This design was run with a modified .lib file in place of the original IHP SG13G2 PDK's. Gate delays, capacitances and power were changed (see the excerpt below), so these are not the results of the original IHP SG13G2. The PDK's .lef, .gds and wire RC files are unchanged.

File: config.mk
export PLATFORM = ihp-sg13g2
export DESIGN_NAME = wave_synth_low
export DESIGN_NICKNAME = d
export VERILOG_FILES = /design/src/rtl/wave_synth_low.sv
export SDC_FILE = /design/constraint.sdc
export NUM_CORES = 1
export LEC_CHECK = 0
export BUFFER_PORTS_ARGS = -buffer_cell sg13g2_buf_4
export CAP_MARGIN = 25
export CORE_MARGIN = 20
export CORE_UTILIZATION = 60
export CTS_BUF_LIST = sg13g2_buf_16
export DETAILED_ROUTE_END_ITERATION = 10
export LIB_FILES = /design/modified/sg13g2_stdcell_typ_1p20V_25C.lib
export PLACE_DENSITY = 0.86
export SYNTH_ARGS = -nofsm -noshare
export SYNTH_HDL_FRONTEND = slang
export SYNTH_SLANG_ARGS = --single-unit
export TNS_END_PERCENT = 1
File: constraint.sdc
create_clock -name clk -period 6.8 [get_ports clk]
set_input_delay 0 -clock clk [delete_from_list [all_inputs] [get_ports clk]]
set_output_delay 0 -clock clk [all_outputs]
set_load 0.01 [all_outputs]
File: src/rtl/wave_synth_low.sv
// Triangle-wave sample generator centred on the low-band analyzer midline.
// Define WSYN_SQUARE_EN to add the shape input that selects a square wave.
module wave_synth_low #(
  parameter logic [15:0] MID        = 16'd567,
  parameter int          FRAC       = 10,
  parameter logic [21:0] MIN_PERIOD = 22'd4
) (
  input  logic        clk,
  input  logic        rst_n,
  input  logic        en,
  input  logic        cfg_valid,
  output logic        cfg_ready,
  input  logic [21:0] cfg_period,
  input  logic [11:0] cfg_amp,
`ifdef WSYN_SQUARE_EN
  input  logic        shape,
`endif
  output logic [15:0] sample,
  output logic        sample_valid,
  output logic        cyc_start
);
  localparam int LW = 12 + FRAC;
  localparam int CW = $clog2(LW);
  localparam logic [CW-1:0] LAST_ITER = CW'(LW - 1);

  typedef enum logic [1:0] {S_IDLE, S_DIVIDE, S_RUN} state_t;
  typedef logic [LW:0] wide_t;

  state_t        state_q, state_d;
  logic [21:0]   period_q, period_d;
  logic [11:0]   amp_q, amp_d;
  logic [LW-1:0] step_q, step_d;
  logic [21:0]   ph_q, ph_d;
  logic [LW-1:0] lvl_q, lvl_d;
  logic [LW-1:0] rem_q, rem_d;
  logic [LW-1:0] quo_q, quo_d;
  logic [CW-1:0] cnt_q, cnt_d;
  logic          pend_q, pend_d;
  logic [21:0]   pend_period_q, pend_period_d;
  logic [11:0]   pend_amp_q, pend_amp_d;
`ifdef WSYN_SQUARE_EN
  logic          shape_q, shape_d;
  logic          pend_shape_q, pend_shape_d;
  logic          ld_shape;
`endif
  logic [15:0]   sample_q, sample_d;
  logic          sample_valid_q, sample_valid_d;
  logic          cyc_start_q, cyc_start_d;
  logic          cfg_ready_q, cfg_ready_d;

  logic          accept, load, at_wrap, rising;
  logic [21:0]   cfg_period_c, half_c, ld_period;
  logic [11:0]   ld_amp;
  wide_t         rem_sh, up_sum;
  logic [LW-1:0] rem_nx, quo_nx, amp_full, lvl_up, lvl_dn;
  logic [15:0]   base_d, sum_d;

  assign cfg_period_c = (cfg_period < MIN_PERIOD) ? MIN_PERIOD : cfg_period;
  assign half_c       = period_q >> 1;
  assign accept       = cfg_valid && cfg_ready_q && en;
  assign at_wrap      = (ph_q == period_q - 22'd1);
  assign rising       = (ph_q < half_c);

  // One restoring-division step per DIVIDE cycle; quo_q shifts dividend out, quotient in.
  assign rem_sh = {rem_q, quo_q[LW-1]};
  always_comb begin
    if (rem_sh >= wide_t'(half_c)) begin
      rem_nx = rem_sh[LW-1:0] - LW'(half_c);
      quo_nx = {quo_q[LW-2:0], 1'b1};
    end else begin
      rem_nx = rem_sh[LW-1:0];
      quo_nx = {quo_q[LW-2:0], 1'b0};
    end
  end

  assign amp_full = {amp_q, {FRAC{1'b0}}};
  assign up_sum   = {1'b0, lvl_q} + {1'b0, step_q};
  assign lvl_up   = (up_sum > {1'b0, amp_full}) ? amp_full : up_sum[LW-1:0];
  assign lvl_dn   = (lvl_q < step_q) ? '0 : lvl_q - step_q;

  always_ff @(posedge clk) begin
    if (!rst_n) begin
      state_q        <= S_IDLE;
      period_q       <= MIN_PERIOD;
      amp_q          <= '0;
      step_q         <= '0;
      ph_q           <= '0;
      lvl_q          <= '0;
      rem_q          <= '0;
      quo_q          <= '0;
      cnt_q          <= '0;
      pend_q         <= 1'b0;
      pend_period_q  <= MIN_PERIOD;
      pend_amp_q     <= '0;
`ifdef WSYN_SQUARE_EN
      shape_q        <= 1'b0;
      pend_shape_q   <= 1'b0;
`endif
      sample_q       <= MID;
      sample_valid_q <= 1'b0;
      cyc_start_q    <= 1'b0;
      cfg_ready_q    <= 1'b1;
    end else begin
      state_q        <= state_d;
      period_q       <= period_d;
      amp_q          <= amp_d;
      step_q         <= step_d;
      ph_q           <= ph_d;
      lvl_q          <= lvl_d;
      rem_q          <= rem_d;
      quo_q          <= quo_d;
      cnt_q          <= cnt_d;
      pend_q         <= pend_d;
      pend_period_q  <= pend_period_d;
      pend_amp_q     <= pend_amp_d;
`ifdef WSYN_SQUARE_EN
      shape_q        <= shape_d;
      pend_shape_q   <= pend_shape_d;
`endif
      sample_q       <= sample_d;
      sample_valid_q <= sample_valid_d;
      cyc_start_q    <= cyc_start_d;
      cfg_ready_q    <= cfg_ready_d;
    end
  end

  always_comb begin
    state_d       = state_q;
    period_d      = period_q;
    amp_d         = amp_q;
    step_d        = step_q;
    ph_d          = ph_q;
    lvl_d         = lvl_q;
    rem_d         = rem_q;
    quo_d         = quo_q;
    cnt_d         = cnt_q;
    pend_d        = pend_q;
    pend_period_d = pend_period_q;
    pend_amp_d    = pend_amp_q;
    load          = 1'b0;
    ld_period     = cfg_period_c;
    ld_amp        = cfg_amp;
`ifdef WSYN_SQUARE_EN
    shape_d       = shape_q;
    pend_shape_d  = pend_shape_q;
    ld_shape      = shape;
`endif
    if (!en) begin
      state_d = S_IDLE;
      pend_d  = 1'b0;
      ph_d    = '0;
      lvl_d   = '0;
    end else begin
      case (state_q)
        S_IDLE: load = accept;
        S_DIVIDE: begin
          rem_d = rem_nx;
          quo_d = quo_nx;
          cnt_d = cnt_q + CW'(1);
          if (cnt_q == LAST_ITER) begin
            state_d = S_RUN;
            step_d  = quo_nx;
            ph_d    = '0;
            lvl_d   = '0;
          end
        end
        S_RUN: begin
          if (at_wrap) begin
            // Forcing lvl to 0 every period keeps rounding error from accumulating.
            ph_d  = '0;
            lvl_d = '0;
            if (pend_q) begin
              load      = 1'b1;
              ld_period = pend_period_q;
              ld_amp    = pend_amp_q;
`ifdef WSYN_SQUARE_EN
              ld_shape  = pend_shape_q;
`endif
              pend_d    = 1'b0;
            end else begin
              load = accept;
            end
          end else begin
            ph_d  = ph_q + 22'd1;
            lvl_d = rising ? lvl_up : lvl_dn;
            if (accept) begin
              pend_d        = 1'b1;
              pend_period_d = cfg_period_c;
              pend_amp_d    = cfg_amp;
`ifdef WSYN_SQUARE_EN
              pend_shape_d  = shape;
`endif
            end
          end
        end
        default: state_d = S_IDLE;
      endcase
    end
    if (load) begin
      state_d  = S_DIVIDE;
      period_d = ld_period;
      amp_d    = ld_amp;
      quo_d    = {ld_amp, {FRAC{1'b0}}};
      rem_d    = '0;
      cnt_d    = '0;
`ifdef WSYN_SQUARE_EN
      shape_d  = ld_shape;
`endif
    end
  end

  // Outputs are derived from next-state values so they line up with the registered state.
  always_comb begin
    sample_d       = MID;
    sample_valid_d = 1'b0;
    cyc_start_d    = 1'b0;
    cfg_ready_d    = 1'b0;
    base_d         = MID - {5'd0, amp_d[11:1]};
    sum_d          = base_d + {4'd0, lvl_d[FRAC+11:FRAC]};
`ifdef WSYN_SQUARE_EN
    if (shape_d) begin
      sum_d = (ph_d < (period_d >> 1)) ? base_d + {4'd0, amp_d} : base_d;
    end
`endif
    case (state_d)
      S_IDLE: cfg_ready_d = 1'b1;
      S_RUN: begin
        sample_valid_d = 1'b1;
        cyc_start_d    = (ph_d == '0);
        cfg_ready_d    = !pend_d;
        sample_d       = sum_d;
      end
      default: cfg_ready_d = 1'b0;
    endcase
  end

  assign sample       = sample_q;
  assign sample_valid = sample_valid_q;
  assign cyc_start    = cyc_start_q;
  assign cfg_ready    = cfg_ready_q;
endmodule

File: ihp-sg13g2_excerpts/config.mk
# From ihp-sg13g2/config.mk (excerpt)
# The design's config.mk overrides what is set with ?=.
export DONT_USE_CELLS += \
sg13g2_lgcp_1 \
sg13g2_sighold \
sg13g2_slgcp_1 \
sg13g2_dfrbp_2
export MIN_ROUTING_LAYER    ?= Metal2
export MAX_ROUTING_LAYER    ?= Metal5
File: ihp-sg13g2_excerpts/tech.lef
# From ihp-sg13g2/lef/sg13g2_tech.lef (excerpt)
LAYER Metal1
  TYPE ROUTING ;
  DIRECTION HORIZONTAL ;
  PITCH 0.42 ;
  WIDTH 0.16 ;
END Metal1
LAYER Metal2
  TYPE ROUTING ;
  DIRECTION VERTICAL ;
  PITCH 0.48 ;
  WIDTH 0.20 ;
END Metal2
LAYER Metal3
  TYPE ROUTING ;
  DIRECTION HORIZONTAL ;
  PITCH 0.42 ;
  WIDTH 0.20 ;
END Metal3
LAYER Metal4
  TYPE ROUTING ;
  DIRECTION VERTICAL ;
  PITCH 0.48 ;
  WIDTH 0.20 ;
END Metal4
LAYER Metal5
  TYPE ROUTING ;
  DIRECTION HORIZONTAL ;
  PITCH 0.42 ;
  WIDTH 0.20 ;
END Metal5
# From ihp-sg13g2/lef/sg13g2_stdcell.lef (excerpt)
SITE CoreSite
  CLASS CORE ;
  SIZE 0.48 BY 3.78 ;
END CoreSite
File: ihp-sg13g2_excerpts/setRC.tcl
# From ihp-sg13g2/setRC.tcl (excerpt)
# Resistance in kohm and capacitance in pF, per um of wire. Final timing uses extracted values instead.
set_layer_rc -layer Metal2 -resistance 2.53519E-03 -capacitance 1.69121E-04
set_layer_rc -layer Metal3 -resistance 1.54329E-03 -capacitance 1.82832E-04
set_layer_rc -layer Metal4 -resistance 6.31424E-04 -capacitance 1.66454E-04
set_layer_rc -layer Metal5 -resistance 6.84051E-04 -capacitance 8.57431E-05
set_wire_rc -signal -resistance 2.07259E-03 -capacitance 1.73072E-04
set_wire_rc -clock -resistance 2.48603E-03 -capacitance 1.44812E-04
File: ihp-sg13g2_excerpts/modified/cells.lib
/* Modified .lib (not the original IHP SG13G2 values) */
/* An excerpt, not the whole library; the values are the modified ones that the flow read. It holds,
   for a selection of cell families, the type with the most instances after synthesis (run 1). It
   also covers part of the worst setup path after synthesis (run 1). Delay tables are given for some
   arcs of that path, cut to the rows and columns near its slews and loads. Of an arc's conditions,
   only those that set its delay on the path are kept. The other tables are samples, cut to their
   first index points. Everything else is left out. */
/* /design/modified/sg13g2_stdcell_typ_1p20V_25C.lib (modified) */
library (sg13g2_stdcell_typ_1p20V_25C) {
  delay_model : table_lookup;
  capacitive_load_unit (1,pf);
  leakage_power_unit : "1pW";
  time_unit : "1ns";
  voltage_unit : "1V";
  nom_voltage : 1.2;
  power_lut_template (POWER_7x7ds1) {
    variable_1 : input_transition_time;
    variable_2 : total_output_net_capacitance;
  }
  lu_table_template (TIMING_DELAY_7x7ds1) {
    variable_1 : input_net_transition;
    variable_2 : total_output_net_capacitance;
  }
  power_lut_template (passive_POWER_7x1ds1) {
    variable_1 : input_transition_time;
  }
  cell (sg13g2_a21o_2) {
    area : 14.5152;
    pin (X) {
      direction : "output";
      function : "((A1*A2)+B1)";
      timing () {
        related_pin : "A2";
        timing_sense : positive_unate;
        timing_type : combinational;
        when : "!B1";
        cell_rise (TIMING_DELAY_7x7ds1) {
          index_1 ("0.0186, 0.0966, 0.174");
          index_2 ("0.001, 0.0468");
          values ( \
            "0.0585486, 0.10882", \
            "0.0807014, 0.131362", \
            "0.0973193, 0.148891" \
          );
        }
      }
    }
    pin (A1) {
      direction : "input";
      capacitance : 0.00315962;
    }
    pin (A2) {
      direction : "input";
      capacitance : 0.00315269;
    }
    pin (B1) {
      direction : "input";
      capacitance : 0.0029959;
    }
  }
  cell (sg13g2_a21oi_1) {
    area : 9.072;
    cell_leakage_power : 92.7264;
    pin (Y) {
      direction : "output";
      function : "!((A1*A2)+B1)";
      internal_power () {
        related_pin : "B1";
        rise_power (POWER_7x7ds1) {
          index_1 ("0.0186, 0.0966");
          index_2 ("0.001, 0.0234");
          values ( \
            "0.00273393, 0.0032794", \
            "0.00266146, 0.00297601" \
          );
        }
      }
    }
    pin (A1) {
      direction : "input";
      capacitance : 0.00328517;
    }
    pin (A2) {
      direction : "input";
      capacitance : 0.00332394;
    }
    pin (B1) {
      direction : "input";
      capacitance : 0.00313734;
    }
  }
  cell (sg13g2_and2_1) {
    area : 9.072;
    cell_leakage_power : 167.884;
    pin (X) {
      direction : "output";
      function : "(A*B)";
    }
    pin (A) {
      direction : "input";
      capacitance : 0.00269511;
    }
    pin (B) {
      direction : "input";
      capacitance : 0.00268829;
    }
  }
  cell (sg13g2_and4_2) {
    area : 16.3296;
    pin (X) {
      direction : "output";
      function : "(A*B*C*D)";
      timing () {
        related_pin : "D";
        timing_sense : positive_unate;
        timing_type : combinational;
        cell_rise (TIMING_DELAY_7x7ds1) {
          index_1 ("0.0186, 0.0966");
          index_2 ("0.001, 0.0468");
          values ( \
            "0.149511, 0.237577", \
            "0.174974, 0.263372" \
          );
        }
      }
    }
    pin (A) {
      direction : "input";
      capacitance : 0.00251609;
    }
    pin (B) {
      direction : "input";
      capacitance : 0.00264213;
    }
    pin (C) {
      direction : "input";
      capacitance : 0.00263981;
    }
    pin (D) {
      direction : "input";
      capacitance : 0.00264693;
    }
  }
  cell (sg13g2_buf_1) {
    area : 7.2576;
    cell_leakage_power : 82.7377;
    pin (X) {
      direction : "output";
      function : "A";
    }
    pin (A) {
      direction : "input";
      capacitance : 0.00201442;
    }
  }
  cell (sg13g2_buf_8) {
    area : 23.5872;
    pin (X) {
      direction : "output";
      function : "A";
      timing () {
        related_pin : "A";
        timing_sense : positive_unate;
        timing_type : combinational;
        cell_rise (TIMING_DELAY_7x7ds1) {
          index_1 ("0.0186, 0.0966, 0.174");
          index_2 ("0.001, 0.1872");
          values ( \
            "0.039668, 0.0913848", \
            "0.0665117, 0.119063", \
            "0.083976, 0.137922" \
          );
        }
      }
    }
    pin (A) {
      direction : "input";
      capacitance : 0.00762354;
    }
  }
  cell (sg13g2_dfrbpq_1) {
    area : 48.9888;
    cell_leakage_power : 602.409;
    pin (Q) {
      direction : "output";
      function : "IQ";
      timing () {
        related_pin : "CLK";
        timing_sense : non_unate;
        timing_type : rising_edge;
        cell_fall (TIMING_DELAY_7x7ds1) {
          index_1 ("0.0186, 0.0966");
          index_2 ("0.001, 0.0234");
          values ( \
            "0.157371, 0.2133", \
            "0.195732, 0.25179" \
          );
        }
      }
    }
    pin (CLK) {
      direction : "input";
      capacitance : 0.00324053;
      internal_power () {
        rise_power (passive_POWER_7x1ds1) {
          index_1 ("0.0186, 0.0966");
          values ( \
            "0.0175644, 0.0169502" \
          );
        }
      }
    }
    pin (D) {
      direction : "input";
      capacitance : 0.00166096;
    }
    pin (RESET_B) {
      direction : "input";
      capacitance : 0.00595139;
    }
    ff (IQ,IQN) {
      clear : "RESET_B'";
      clocked_on : "CLK";
      next_state : "D";
    }
  }
  cell (sg13g2_inv_1) {
    area : 5.4432;
    cell_leakage_power : 62.3732;
    pin (Y) {
      direction : "output";
      function : "!(A)";
      timing () {
        related_pin : "A";
        timing_sense : negative_unate;
        timing_type : combinational;
        cell_rise (TIMING_DELAY_7x7ds1) {
          index_1 ("0.0186, 0.0966, 0.174");
          index_2 ("0.001, 0.0234");
          values ( \
            "0.0146009, 0.0602768", \
            "0.0282817, 0.0904391", \
            "0.0351161, 0.114331" \
          );
        }
      }
    }
    pin (A) {
      direction : "input";
      capacitance : 0.00338359;
    }
  }
  cell (sg13g2_mux2_1) {
    area : 18.144;
    cell_leakage_power : 165.047;
    pin (X) {
      direction : "output";
      function : "(!S*A0)+(S*A1)";
      timing () {
        related_pin : "S";
        timing_sense : negative_unate;
        timing_type : combinational;
        when : "(A0 * !A1)";
        cell_rise (TIMING_DELAY_7x7ds1) {
          index_1 ("0.0186, 0.0966");
          index_2 ("0.001, 0.0234");
          values ( \
            "0.115562, 0.184804", \
            "0.148863, 0.218209" \
          );
        }
      }
    }
    pin (A0) {
      direction : "input";
      capacitance : 0.00250249;
    }
    pin (A1) {
      direction : "input";
      capacitance : 0.00259615;
    }
    pin (S) {
      direction : "input";
      capacitance : 0.00454528;
    }
  }
  cell (sg13g2_nand2_1) {
    area : 7.2576;
    cell_leakage_power : 76.3709;
    pin (Y) {
      direction : "output";
      function : "!(A*B)";
      internal_power () {
        related_pin : "B";
        rise_power (POWER_7x7ds1) {
          index_1 ("0.0186, 0.0966");
          index_2 ("0.001, 0.0234");
          values ( \
            "0.00178388, 0.0019188", \
            "0.00164437, 0.00179431" \
          );
        }
      }
    }
    pin (A) {
      direction : "input";
      capacitance : 0.00346312;
    }
    pin (B) {
      direction : "input";
      capacitance : 0.00357374;
    }
  }
  cell (sg13g2_nand4_1) {
    area : 10.8864;
    pin (Y) {
      direction : "output";
      function : "!(A*B*C*D)";
      timing () {
        related_pin : "C";
        timing_sense : negative_unate;
        timing_type : combinational;
        cell_fall (TIMING_DELAY_7x7ds1) {
          index_1 ("0.0186, 0.0966, 0.174");
          index_2 ("0.001, 0.0234");
          values ( \
            "0.0696869, 0.22626", \
            "0.0922592, 0.25265", \
            "0.108031, 0.27559" \
          );
        }
      }
    }
    pin (A) {
      direction : "input";
      capacitance : 0.00344524;
    }
    pin (B) {
      direction : "input";
      capacitance : 0.00361241;
    }
    pin (C) {
      direction : "input";
      capacitance : 0.00363488;
    }
    pin (D) {
      direction : "input";
      capacitance : 0.00359921;
    }
  }
  cell (sg13g2_nor2_1) {
    area : 7.2576;
    cell_leakage_power : 66.3388;
    pin (Y) {
      direction : "output";
      function : "!(A+B)";
    }
    pin (A) {
      direction : "input";
      capacitance : 0.00288865;
    }
    pin (B) {
      direction : "input";
      capacitance : 0.00277311;
    }
  }
  cell (sg13g2_nor4_1) {
    area : 10.8864;
    pin (Y) {
      direction : "output";
      function : "!(A+B+C+D)";
      timing () {
        related_pin : "B";
        timing_sense : negative_unate;
        timing_type : combinational;
        cell_fall (TIMING_DELAY_7x7ds1) {
          index_1 ("0.0186, 0.0966");
          index_2 ("0.001, 0.0234");
          values ( \
            "0.0202422, 0.0558267", \
            "0.042118, 0.0876166" \
          );
        }
      }
    }
    pin (A) {
      direction : "input";
      capacitance : 0.00283741;
    }
    pin (B) {
      direction : "input";
      capacitance : 0.00285285;
    }
    pin (C) {
      direction : "input";
      capacitance : 0.00282371;
    }
    pin (D) {
      direction : "input";
      capacitance : 0.00269096;
    }
  }
  cell (sg13g2_o21ai_1) {
    area : 9.072;
    cell_leakage_power : 124.107;
    pin (Y) {
      direction : "output";
      function : "!((A1+A2)*B1)";
      timing () {
        related_pin : "B1";
        timing_sense : negative_unate;
        timing_type : combinational;
        when : "(!A1 * A2)";
        cell_rise (TIMING_DELAY_7x7ds1) {
          index_1 ("0.0186, 0.0966, 0.174");
          index_2 ("0.001, 0.0234");
          values ( \
            "0.0191342, 0.07582", \
            "0.0364942, 0.107497", \
            "0.045634, 0.133918" \
          );
        }
      }
    }
    pin (A1) {
      direction : "input";
      capacitance : 0.0030344;
    }
    pin (A2) {
      direction : "input";
      capacitance : 0.00300654;
    }
    pin (B1) {
      direction : "input";
      capacitance : 0.00288867;
    }
  }
  cell (sg13g2_or2_1) {
    area : 9.072;
    cell_leakage_power : 132.129;
    pin (X) {
      direction : "output";
      function : "(A+B)";
    }
    pin (A) {
      direction : "input";
      capacitance : 0.00222187;
    }
    pin (B) {
      direction : "input";
      capacitance : 0.00206741;
    }
  }
  cell (sg13g2_or3_1) {
    area : 12.7008;
    pin (X) {
      direction : "output";
      function : "(A+B+C)";
      timing () {
        related_pin : "A";
        timing_sense : positive_unate;
        timing_type : combinational;
        cell_fall (TIMING_DELAY_7x7ds1) {
          index_1 ("0.0186, 0.0966");
          index_2 ("0.001, 0.0234");
          values ( \
            "0.101053, 0.158011", \
            "0.121579, 0.178655" \
          );
        }
      }
    }
    pin (A) {
      direction : "input";
      capacitance : 0.00233481;
    }
    pin (B) {
      direction : "input";
      capacitance : 0.00227487;
    }
    pin (C) {
      direction : "input";
      capacitance : 0.00216277;
    }
  }
  cell (sg13g2_tiehi) {
    area : 7.2576;
    cell_leakage_power : 34.8397;
    pin (L_HI) {
      direction : "output";
      function : "1";
    }
  }
  cell (sg13g2_xnor2_1) {
    area : 14.5152;
    cell_leakage_power : 146.075;
    pin (Y) {
      direction : "output";
      function : "!(A^B)";
      timing () {
        related_pin : "A";
        timing_sense : non_unate;
        timing_type : combinational;
        cell_rise (TIMING_DELAY_7x7ds1) {
          index_1 ("0.0186, 0.0966");
          index_2 ("0.001, 0.0234");
          values ( \
            "0.0620116, 0.212513", \
            "0.0934091, 0.249185" \
          );
        }
      }
    }
    pin (A) {
      direction : "input";
      capacitance : 0.00584666;
    }
    pin (B) {
      direction : "input";
      capacitance : 0.00529184;
    }
  }
}
Results with the modified .lib:
Cells and area after synthesis (run 1), for the excerpt's cell types
Instances and area: nand2_1 (number 281, total area 2039.4 um^2); a21oi_1 (number 217, total area 1968.6 um^2); buf_1 (number 214, total area 1553.1 um^2); dfrbpq_1 (number 202, total area 9895.7 um^2); nor2_1 (number 200, total area 1451.5 um^2); o21ai_1 (number 185, total area 1678.3 um^2); inv_1 (number 110, total area 598.8 um^2); xnor2_1 (number 78, total area 1132.2 um^2); and2_1 (number 53, total area 480.8 um^2); mux2_1 (number 44, total area 798.3 um^2); nor4_1 (number 43, total area 468.1 um^2); or2_1 (number 30, total area 272.2 um^2); nand4_1 (number 28, total area 304.8 um^2); or3_1 (number 14, total area 177.8 um^2); buf_8 (number 12, total area 283.0 um^2); and4_2 (number 1, total area 16.3 um^2); a21o_2 (number 1, total area 14.5 um^2); tiehi (number 1, total area 7.3 um^2); types not in the excerpt (24) (number 616, total area 7027.8 um^2); total (number 2330, total area 30168.6 um^2).

Cell delays on the worst setup path before layout (run 1)
No wires, ideal clock.

Path kind: register -> register. Launch clock arrival: 0.0000 ns.

Arcs: dfrbpq_1 (pins CLK -> Q, edge in and out rise -> fall, input slew 0.0000 ns, fanout 1, load 0.0075 pF, cell delay 0.1644 ns, arrival at the output 0.1644 ns); buf_8 (pins A -> X, edge in and out fall -> fall, input slew 0.0338 ns, fanout 6, load 0.0240 pF, cell delay 0.0557 ns, arrival at the output 0.2201 ns); or2_1 (pins A -> X, edge in and out fall -> fall, input slew 0.0178 ns, fanout 1, load 0.0032 pF, cell delay 0.0750 ns, arrival at the output 0.2951 ns); buf_4 (pins A -> X, edge in and out fall -> fall, input slew 0.0216 ns, fanout 3, load 0.0100 pF, cell delay 0.0498 ns, arrival at the output 0.3448 ns); a221oi_1 (pins B2 -> Y, edge in and out fall -> rise, input slew 0.0163 ns, fanout 1, load 0.0024 pF, cell delay 0.0772 ns, arrival at the output 0.4220 ns); buf_2 (pins A -> X, edge in and out rise -> rise, input slew 0.0646 ns, fanout 4, load 0.0130 pF, cell delay 0.0687 ns, arrival at the output 0.4907 ns); a21o_2 (pins A2 -> X, edge in and out rise -> rise, input slew 0.0284 ns, fanout 1, load 0.0078 pF, cell delay 0.0688 ns, arrival at the output 0.5594 ns); buf_8 (pins A -> X, edge in and out rise -> rise, input slew 0.0226 ns, fanout 6, load 0.0217 pF, cell delay 0.0468 ns, arrival at the output 0.6062 ns); nand4_1 (pins C -> Y, edge in and out rise -> fall, input slew 0.0174 ns, fanout 3, load 0.0093 pF, cell delay 0.1276 ns, arrival at the output 0.7338 ns); nand4_1 (pins D -> Y, edge in and out fall -> rise, input slew 0.1258 ns, fanout 1, load 0.0034 pF, cell delay 0.0740 ns, arrival at the output 0.8078 ns); buf_4 (pins A -> X, edge in and out rise -> rise, input slew 0.0516 ns, fanout 5, load 0.0197 pF, cell delay 0.0737 ns, arrival at the output 0.8816 ns); and4_2 (pins D -> X, edge in and out rise -> rise, input slew 0.0270 ns, fanout 3, load 0.0077 pF, cell delay 0.1651 ns, arrival at the output 1.0466 ns); [5 not listed]; buf_4 (pins A -> X, edge in and out rise -> rise, input slew 0.0739 ns, fanout 4, load 0.0292 pF, cell delay 0.0878 ns, arrival at the output 1.5788 ns); mux2_1 (pins S -> X, edge in and out rise -> fall, input slew 0.0339 ns, fanout 2, load 0.0057 pF, cell delay 0.1590 ns, arrival at the output 1.7378 ns); and2_1 (pins A -> X, edge in and out fall -> fall, input slew 0.0440 ns, fanout 1, load 0.0020 pF, cell delay 0.0621 ns, arrival at the output 1.7999 ns); buf_1 (pins A -> X, edge in and out fall -> fall, input slew 0.0168 ns, fanout 3, load 0.0081 pF, cell delay 0.0494 ns, arrival at the output 1.8493 ns); or4_1 (pins A -> X, edge in and out fall -> fall, input slew 0.0249 ns, fanout 1, load 0.0060 pF, cell delay 0.1580 ns, arrival at the output 2.0072 ns); a21oi_2 (pins B1 -> Y, edge in and out fall -> rise, input slew 0.0392 ns, fanout 4, load 0.0135 pF, cell delay 0.0552 ns, arrival at the output 2.0624 ns); nor4_1 (pins B -> Y, edge in and out rise -> fall, input slew 0.0545 ns, fanout 2, load 0.0052 pF, cell delay 0.0378 ns, arrival at the output 2.1003 ns); or3_1 (pins A -> X, edge in and out fall -> fall, input slew 0.0355 ns, fanout 1, load 0.0020 pF, cell delay 0.1080 ns, arrival at the output 2.2083 ns); buf_1 (pins A -> X, edge in and out fall -> fall, input slew 0.0238 ns, fanout 3, load 0.0119 pF, cell delay 0.0580 ns, arrival at the output 2.2663 ns); o21ai_1 (pins B1 -> Y, edge in and out fall -> rise, input slew 0.0328 ns, fanout 2, load 0.0068 pF, cell delay 0.0377 ns, arrival at the output 2.3040 ns); nand3_1 (pins C -> Y, edge in and out rise -> fall, input slew 0.0755 ns, fanout 1, load 0.0045 pF, cell delay 0.0860 ns, arrival at the output 2.3900 ns); mux2_1 (pins S -> X, edge in and out fall -> rise, input slew 0.0646 ns, fanout 1, load 0.0016 pF, cell delay 0.1372 ns, arrival at the output 2.5272 ns).

Arrival: 2.5272 ns. Required time: 6.6796 ns. Slack: 4.1523 ns.

Results with the modified .lib:
==> results of run 1 <==
-- through the flow --
step	cell area [sq um]	hold WS (ns)	utilization	std cells
after floorplan	31600	0.0853	-	2531
after global placement	30800	0.133	0.629	2442
after detailed placement	30800	0.139	0.629	2442
after CTS	32900	0.0257	0.672	2510
after global routing	32900	0.0334	0.672	2510
final	32900	0.0497	0.672	2510
-- timing repair --
action / in CTS / in global routing
endpoints found under the setup margin: 0 / 0
hold endpoints to repair: 38 / 0
hold buffers: 34 / 0
-- final cells by class --
class | count | share of cell area
clock buffers | 34 | 0.0468
inverters | 112 | 0.0187
multi-input cells | 1717 | 0.514
flip-flops and latches | 202 | 0.300
tie cells | 202 | 0.0445
repair buffers | 243 | 0.0752
-- flip-flops by register name, summed over array words and instances (netlist names) --
signal         cells
lvl_q             22
ph_q              22
amp_q             12
pend_q             1
pend_amp_q        12
sample_valid       1
cfg_ready          1
cyc_start          1
rem_q             22
sample            14
period_q          22
step_q            22
state_q            1
cnt_q              5
pend_period_q     22
quo_q             22
-- synth_stat cells (51+ instances only) --
cell	instances
nor2b_1	64
nand2b_1	75
xnor2_1	78
dfrbpq_1	202
a221oi_1	62
nor3_1	54
a21oi_1	217
nor2_1	200
buf_1	214
nand3_1	51
a22oi_1	80
nand2_1	281
and2_1	53
inv_1	110
o21ai_1	185
-- worst max path at each step --
| stage | endpoint | from | cells past startpoint | slack, ns |
|---|---|---|---|---|
| 2_1_floorplan | sample[11] | lvl_q[2] | 28 | 4.15 |
| 3_3_place_gp | sample[11] | step_q[14] | 20 | 3.36 |
| 3_5_place_dp | sample[11] | step_q[14] | 20 | 3.17 |
| 4_1_cts | sample[11] | step_q[14] | 20 | 3.14 |
| 5_1_grt | sample[11] | step_q[14] | 20 | 2.81 |
| 6_report | sample[11] | step_q[14] | 20 | 3.03 |
-- logic make-up (layout without fill, tap and decap cells) --
kind of cell / Yosys count / count (layout) / synth area share
AND/OR/NAND/NOR: 945 / 945 / 0.269
flip-flops: 202 / 202 / 0.328
XOR/XNOR: 128 / 128 / 0.0616
other: 1 / 202 / 0.000241
multiplexers: 46 / 46 / 0.0278
AO/OA/AOI/OAI: 598 / 598 / 0.203
buffers and inverters: 410 / 389 / 0.110
-- worst register-to-register path, stage delays in order, from the launching register on --
cell,delay (ns)
dfrbpq_1,0.28
xnor2_1,0.47
xnor2_1,0.41
mux2_1,0.25
a21o_1,0.07
a221oi_1,0.13
a21oi_1,0.06
and4_1,0.08
a221oi_1,0.13
nand4_1,0.12
a221oi_1,0.36
buf_1,0.19
mux2_1,0.23
and2_1,0.13
a21oi_2,0.09
a21oi_2,0.06
nor4_1,0.15
nor4_1,0.07
o21ai_1,0.11
nand3_1,0.09
mux2_1,0.14
-- power by group through the flow --
stage          clock [mW]  sequential [mW]  combinational (mW)
2_1_floorplan           0             2.60               0.221
3_3_place_gp            0             2.61               0.252
3_5_place_dp            0             2.61               0.260
4_1_cts              1.17             2.59               0.275
5_1_grt              1.21             2.59               0.306
6_report             1.17             2.59               0.283
-- layer usage --
metal | routed length [um] | vias up | GRT usage
Metal3 | 28700 | 924 | 0.191
Metal1 | - | 8186 | -
Metal2 | 31400 | 7665 | 0.305
Metal5 | 540 | - | 0.000695
Metal4 | 4910 | 46 | 0.00380
==> results.py, run 1 <==
metrics = {
    "drt": {
        "first_pass_iters": 5,
        "dr_total_vias": 16821,
        "drt-vias-per-instance": 6.70,
        "ant_nets": 0,
        "post_drt_wl_per_cell_um": 26.1,
        "drc": 0,
        "drt-total-wl_um": 65600,
        "drt_iter0_drc": 1388,
    },
    "clock_network": {
        "numCtsBuffers": 31,
        "cts_setup_buffers": 0,
        "root_buffer": "buf_16",
        "cts_buffer_depth": 3,
        "path_clk_slew_ns": 0.02,
        "clk_latency_ns": 0.17,
        "cts_tree": "done",
        "clkSinkCount": 202,
        "post_cts_resized": 0,
        "htree_levels": 2,
    },
    "sta": {
        "fmax_mhz": 266,
        "setup_slack_ns": 3.03,
        "drv_fanout": 0,
        "finalCritPeriodShare": 0.554,
        "report.final.slew_viol_count": 0,
        "fin_crit_ns": 3.77,
        "tightestPinTransition_ns": 0.495,
        "hold_viol": 0,
        "setup_viol": 0,
        "fin_skew_ns": 0.00945,
        "slew_headroom": 0.803,
        "tns_ns": 0,
        "rsz0062_at_grt": "no",
    },
    "cells_and_area": {
        "area_growth_syn_to_layout_pct": 9.16,
        "regArea_sq_um": 9900,
        "n_fill_cell": 2340,
        "antenna_cells": 0,
        "most-common-layout-cells": "281 x nand2_1, 217 x a21oi_1, 202 x dfrbpq_1, 202 x tiehi, 200 x nor2_1",
        "drive_above_1_share": 0.0454,
        "multi_input_comb_area_sq_um": 16900,
        "final_nets": 2547,
        "layout_commonest_cell": "nand2_1",
    },
    "setup_path": {
        "rrSetupSlack_ns": 3.03,
        "cpPeakStageDelay_ns": 0.46,
        "crit_chain": "xnor2_1 -> xnor2_1 -> mux2_1 -> a21o_1 -> a221oi_1 -> a21oi_1 -> and4_1 -> a221oi_1 -> nand4_1 -> a221oi_1 -> buf_1 -> mux2_1 -> and2_1 -> a21oi_2 -> a21oi_2 -> nor4_1 -> nor4_1 -> o21ai_1 -> nand3_1 -> mux2_1",
        "r2r_start": "step_q[14]",
        "cp_slowest_cell": "xnor2_1",
        "reg2reg_depth": 20,
        "arrival_ns": 3.81,
        "critPathBufInv": 1,
        "worst_setup_path_start_kind": "flip-flop",
        "cp_data_required_time_ns": 6.84,
        "path_delay_family": "compound AO/OA/AOI/OAI gates",
        "worstSetupEndpointType": "flip-flop",
        "critPathMaxFanout": 8,
        "critical_path_class": "flip-flop to flip-flop",
        "timing.rr.end": "sample[11]",
    },
    "floorplan": {
        "dieWidth_um": 264,
        "ios": 57,
        "core_area_sq_um": 49000,
        "tap_cells": 0,
        "fp.dieArea_sq_um": 69800,
        "start_util": 0.615,
        "die_h_um": 264,
        "fp-row-count": 58,
    },
    "power_and_ir_drop": {
        "p_per_area_nw_per_um2": 123,
        "power_mw": 4.04,
        "netSwitchingFraction": 0.136,
        "ir_drop_v": 0.00284,
        "power_switching_uw": 551,
        "p_seq_frac": 0.641,
        "cellLeakagePower_nw": 849,
        "pwr-share-clk": 0.289,
        "p_int_mw": 3.49,
        "pwr-share-comb": 0.070,
    },
    "logic_synthesis": {
        "avgSynthCellArea_sq_um": 12.9,
        "ys_top_cells_by_area": "dfrbpq_1 33%, nand2_1 6.8%, a21oi_1 6.5%",
        "yosysTopAreaCellShare": 0.328,
        "ys_seq_elements": 202,
        "netlist-cell-type-count": 42,
        "yosysSeqAreaShare": 0.328,
        "synthCells": 2330,
        "ys.flop_type": "dfrbpq_1",
        "yosys_warnings": 1,
        "yosysTopAreaCell": "dfrbpq_1",
        "netlist_area_sq_um": 30200,
    },
    "worst_hold_path": {
        "hold_class": "primary input to flip-flop",
        "min_to": "pend_period_q[2]",
        "min_from": "cfg_period[2]",
        "whs_path_depth": 3,
    },
    "placement": {
        "io_buffers": 56,
        "dp_hpwl_um": 50300,
        "dp_slack_ns": 3.17,
        "gp_congestion": 0.552,
    },
    "global_route": {
        "track_usage": 0.122,
        "grt_max_degree": 9,
        "first_global_vias": 15747,
        "grt_pass1_wl_um": 103000,
        "antenna_found_initial": 0,
        "grt_overflow": 0,
    },
    "run": {
        "cap_violations": 0,
    },
    "status": {
        "status": "finished, final reports clean",
    },
}
Power figures use the tool's default switching activity.
==> run 2: changes to the inputs <==
CORE_UTILIZATION = 58   (was 60)
PLACE_DENSITY = 0.87   (was 0.86)
clock period = 3 ns   (was 6.8 ns; I/O delays follow)
Results with the modified .lib:
==> run 2 against run 1 <==
  * Register-to-register slack got worse by 3.0 ns
  * Sequential share of layout area fell by 0.56 points
  * Sequential cell count did not move
  * Final area rose by 2.1%
  * Fmax rose by 26%
  * Wire length rose by 3.3%
  * First-iteration DRC count rose by 8.9%
  * Largest cell class unchanged
  * Highest routed layer unchanged
==> results.py, run 2 (synthesis results as in run 1) <==
metrics = {
    "drt": {
        "drc": 0,
        "first_pass_iters": 5,
        "drt-total-wl_um": 67800,
        "dr_total_vias": 17333,
        "ant_nets": 0,
        "drt_iter0_drc": 1512,
        "post_drt_wl_per_cell_um": 26.1,
        "drt-vias-per-instance": 6.68,
    },
    "sta": {
        "fmax_mhz": 335,
        "fin_crit_ns": 2.99,
        "slew_headroom": 0.882,
        "rsz0062_at_grt": "yes",
        "tightestPinTransition_ns": 0.295,
        "hold_ws_ns": 0.0374,
        "setup_viol": 0,
        "tns_ns": 0,
        "drv_fanout": 0,
        "fin_skew_ns": 0.00714,
        "report.final.slew_viol_count": 0,
        "finalCritPeriodShare": 0.996,
        "hold_viol": 0,
    },
    "setup_path": {
        "critPathBufInv": 17,
        "path_delay_family": "buffers and inverters",
        "crit_path_frequent_cell": "buf_1",
        "r2r_start": "step_q[11]",
        "worst_setup_path_start_kind": "flip-flop",
        "rrSetupSlack_ns": 0.01,
        "startpoint": "step_q[11]",
        "cp_slowest_cell": "dfrbpq_1",
        "critical_path_class": "flip-flop to flip-flop",
        "critPathMaxFanout": 6,
        "cpPeakStageDelay_ns": 0.25,
        "cp_data_required_time_ns": 3.05,
        "arrival_ns": 3.04,
        "worstSetupEndpointType": "flip-flop",
    },
    "run": {
        "cap_violations": 0,
    },
    "floorplan": {
        "start_util": 0.595,
        "tap_cells": 0,
        "fp-row-count": 59,
        "fp.dieArea_sq_um": 71900,
        "core_area_sq_um": 50700,
        "die_h_um": 268,
        "ios": 57,
        "dieWidth_um": 268,
    },
    "placement": {
        "gp_congestion": 0.550,
        "dp_cells": 2495,
        "io_buffers": 56,
        "dp_hpwl_um": 50200,
    },
    "power_and_ir_drop": {
        "p_per_area_nw_per_um2": 273,
        "cellLeakagePower_nw": 898,
        "power_mw": 9.18,
        "ir_drop_v": 0.00460,
    },
    "cells_and_area": {
        "fin_cells": 2593,
        "multi_input_comb_area_sq_um": 17000,
        "antenna_cells": 0,
        "fin_util": 0.663,
        "final_nets": 2630,
        "area_growth_syn_to_layout_pct": 11.4,
        "most-common-layout-cells": "280 x nand2_1, 223 x buf_1, 217 x a21oi_1",
        "regArea_sq_um": 9920,
        "drive_above_1_share": 0.0567,
        "layout_commonest_cell": "nand2_1",
        "n_fill_cell": 2401,
    },
    "global_route": {
        "antenna_found_initial": 0,
        "grt_overflow": 0,
        "track_usage": 0.119,
        "grt_max_degree": 9,
        "first_global_vias": 16216,
        "grt_pass1_wl_um": 105000,
    },
    "clock_network": {
        "clk_latency_ns": 0.17,
        "cts_buffer_depth": 3,
        "cts_tree": "done",
        "clkSinkCount": 202,
        "path_clk_slew_ns": 0.02,
        "root_buffer": "buf_16",
        "numCtsBuffers": 31,
        "htree_levels": 2,
    },
    "worst_hold_path": {
        "min_from": "cfg_period[0]",
        "hold_class": "primary input to flip-flop",
    },
    "status": {
        "status": "finished, final reports clean",
    },
}
[run 2: changes by cell type in the layout (fill, tap and decap cells not counted), sizes merged]
| cell | before | now |
|---|---|---|
| buf | 243 | 329 |
| dlygate4sd3 | 34 | 31 |
[run 2: power breakdown]
part | switching [mW] | internal [mW]
Sequential | 0.0257 | 5.85
Clock | 0.868 | 1.77
Combinational | 0.367 | 0.304
Total | 1.26 | 7.92
[run 2: area by class of cell]
type,instances,share of cell area
clock buffers,34,0.0459
inverters,112,0.0183
multi-input cells,1717,0.505
flip-flops and latches,202,0.295
tie cells,202,0.0436
repair buffers,326,0.0923
[run 2: final timing paths]
| path | to | cells after the start |
|---|---|---|
| worst min-delay path | pend_period_q[0] | 5 |
| worst min register to register | pend_amp_q[6] | 2 |
| worst max register to register | sample[11] | 33 |
| worst max-delay path | sample[11] | 33 |
[run 2: per-layer routing]
| layer | track usage | routed length, um | vias to the layer above | part of all wire |
|---|---|---|---|---|
| Metal2 | 0.294 | 32100 | 7915 | 0.47 |
| Metal1 | - | - | 8351 | - |
| Metal3 | 0.183 | 29200 | 1042 | 0.43 |
| Metal4 | 0.00960 | 6320 | 25 | 0.093 |
| Metal5 | 0 | 178 | - | 0.0026 |
[run 2: through the flow]
step | cell area [sq um] | setup WS, ns
floorplan | 31600 | 0.352
global placement | 31300 | 0.0667
detailed placement | 31300 | -0.0206
CTS | 33300 | 0.00264
global route | 33600 | -0.132
finish | 33600 | 0.0124
[run 2: worst min-delay path, cell delays in order]
cell and delay (ns):
buf_4 0.04, o21ai_1 0.05, nor2_1 0.03, a21oi_1 0.03, nor2_1 0.02
[run 2: what timing repair did]
item / CTS / global route
pin swaps: 1 / 18
cloned: 0 / 0
hold endpoints to repair: 31 / 0
resized for setup: 1 / 18
setup endpoints to repair: 2 / 26
setup buffers: 1 / 33
hold buffers: 31 / 0
==> run 3: changes to the inputs <==
HOLD_SLACK_MARGIN = 0.05   (was unset)
Results with the modified .lib:
==> run 3 against run 2 <==
  * Clock skew barely moved
  * Critical path depth fell by 9
  * Clock-buffer cell count did not move
  * Die area did not move
  * Worst hold slack improved by 0.063 ns
  * Final cell count rose by 0.15%
  * Core utilization rose by 0.13 points
  * Total power barely moved
  * Register-to-register slack barely moved
  * Highest routed layer unchanged
==> results.py, run 3 (synthesis results as in run 1) <==
metrics = {
    "clock_network": {
        "cts_buffer_depth": 3,
        "cts_tree": "done",
        "clk_latency_ns": 0.17,
        "numCtsBuffers": 31,
        "clkSinkCount": 202,
        "path_clk_slew_ns": 0.02,
        "root_buffer": "buf_16",
        "htree_levels": 2,
    },
    "sta": {
        "hold_viol": 0,
        "setup_viol": 0,
        "tightestPinTransition_ns": 0.302,
        "fin_crit_ns": 2.98,
        "rsz0062_at_grt": "yes",
        "slew_headroom": 0.880,
        "report.final.slew_viol_count": 0,
        "fin_skew_ns": 0.00736,
        "finalCritPeriodShare": 0.995,
        "fmax_mhz": 335,
        "drv_fanout": 0,
    },
    "drt": {
        "ant_nets": 0,
        "drt_iter0_drc": 1516,
        "wl_metal4_um": 6410,
        "drt-vias-per-instance": 6.69,
        "post_drt_wl_per_cell_um": 26.1,
        "drt-total-wl_um": 67800,
        "first_pass_iters": 5,
        "drc": 0,
        "dr_total_vias": 17383,
        "drt-metal2-wl_um": 32100,
        "wl_metal3_um": 29000,
    },
    "setup_path": {
        "cp_data_required_time_ns": 3.05,
        "critical_path_class": "flip-flop to flip-flop",
        "worst_setup_path_start_kind": "flip-flop",
        "critPathMaxFanout": 8,
        "worstSetupEndpointType": "flip-flop",
        "arrival_ns": 3.03,
    },
    "power_and_ir_drop": {
        "p_per_area_nw_per_um2": 273,
        "cellLeakagePower_nw": 898,
        "ir_drop_v": 0.00682,
    },
    "cells_and_area": {
        "area_growth_syn_to_layout_pct": 11.7,
        "n_fill_cell": 2384,
        "drive_above_1_share": 0.0566,
        "antenna_cells": 0,
        "most-common-layout-cells": "280 x nand2_1, 223 x buf_1, 217 x a21oi_1",
        "design_area_sq_um": 33700,
        "layout_commonest_cell": "nand2_1",
        "fin_util": 0.664,
        "fin_cells": 2597,
        "final_nets": 2634,
    },
    "global_route": {
        "grt_pass1_wl_um": 106000,
        "first_global_vias": 16160,
        "grt_max_degree": 9,
        "grt_overflow": 0,
        "track_usage": 0.119,
        "antenna_found_initial": 0,
    },
    "floorplan": {
        "tap_cells": 0,
        "core_area_sq_um": 50700,
        "fp-row-count": 59,
        "ios": 57,
        "dieWidth_um": 268,
        "die_h_um": 268,
        "start_util": 0.595,
        "fp.dieArea_sq_um": 71900,
    },
    "placement": {
        "placed_area_sq_um": 31300,
        "gp_congestion": 0.550,
        "io_buffers": 56,
        "dp_hpwl_um": 50200,
        "dp_cells": 2495,
    },
    "worst_hold_path": {
        "hold_class": "primary input to flip-flop",
    },
    "status": {
        "status": "finished, final reports clean",
    },
    "run": {
        "cap_violations": 0,
    },
}
## run 3: power breakdown
| part | internal [mW] | switching, mW |
|---|---|---|
| clock network | 1.77 | 0.864 |
| logic | 0.307 | 0.368 |
| registers | 5.85 | 0.0257 |
## run 3: metal layers
metal   GRT usage  part of all wire  vias up
Metal5          0            0.0037        -
Metal4    0.00930             0.095       32
Metal3      0.182              0.43     1086
Metal2      0.297              0.47     7910
Metal1          -                 -     8355
## run 3: worst paths after layout
check / start / to / slack (ns) / cells past startpoint
max: step_q[2] / sample[11] / 0.02 / 24
min: en / amp_q[5] / 0.10 / 4
max reg2reg: step_q[2] / sample[11] / 0.02 / 24
min reg2reg: pend_period_q[0] / pend_period_q[0] / 0.27 / 2
## run 3: worst max-delay path, cell delays in order (launching register included)
cell and delay (ns):
dfrbpq_2 0.23, or2_1 0.10, nand4_1 0.10, buf_1 0.08, buf_1 0.06, a21oi_1 0.08
a221oi_1 0.06, nor3_1 0.19, mux2_1 0.17, nand4_1 0.13, nor4_1 0.27, a221oi_1 0.12
nand4_1 0.08, a221oi_1 0.06, buf_2 0.07, buf_1 0.10, mux2_1 0.16, a22oi_1 0.05
o21ai_1 0.16, nand2_1 0.12, nor2b_1 0.09, or2_1 0.08, nand3_1 0.10, nand3_1 0.06
mux2_1 0.15
## run 3: cell type report
class / count / area [sq um] / share of cell area
tie cells: 202 / 1470 / 0.0435
repair buffers: 330 / 3170 / 0.0940
inverters: 112 / 617 / 0.0183
multi-input cells: 1717 / 17000 / 0.504
flip-flops and latches: 202 / 9920 / 0.294
clock buffers: 34 / 1540 / 0.0458
## run 3: per-stage QoR
step	TNS, ns	worst slack [ns]	hold slack [ns]	power (mW)
3_3_place_gp	0	0.0667	0.135	6.49
5_1_grt	-0.649	-0.132	0.0917	9.34
2_1_floorplan	0	0.352	0.0853	6.38
3_5_place_dp	-0.0206	-0.0206	0.137	6.51
6_report	0	0.0152	0.101	9.18
4_1_cts	0	0.00264	0.0706	9.16
## run 3: repair_timing
item                                   CTS  global route
gates resized for setup                  1            18
endpoints found under the hold margin   40             0
pin swaps                                1            18
setup endpoints to repair                2            26
hold buffers                            35             0
setup buffers                            1            33
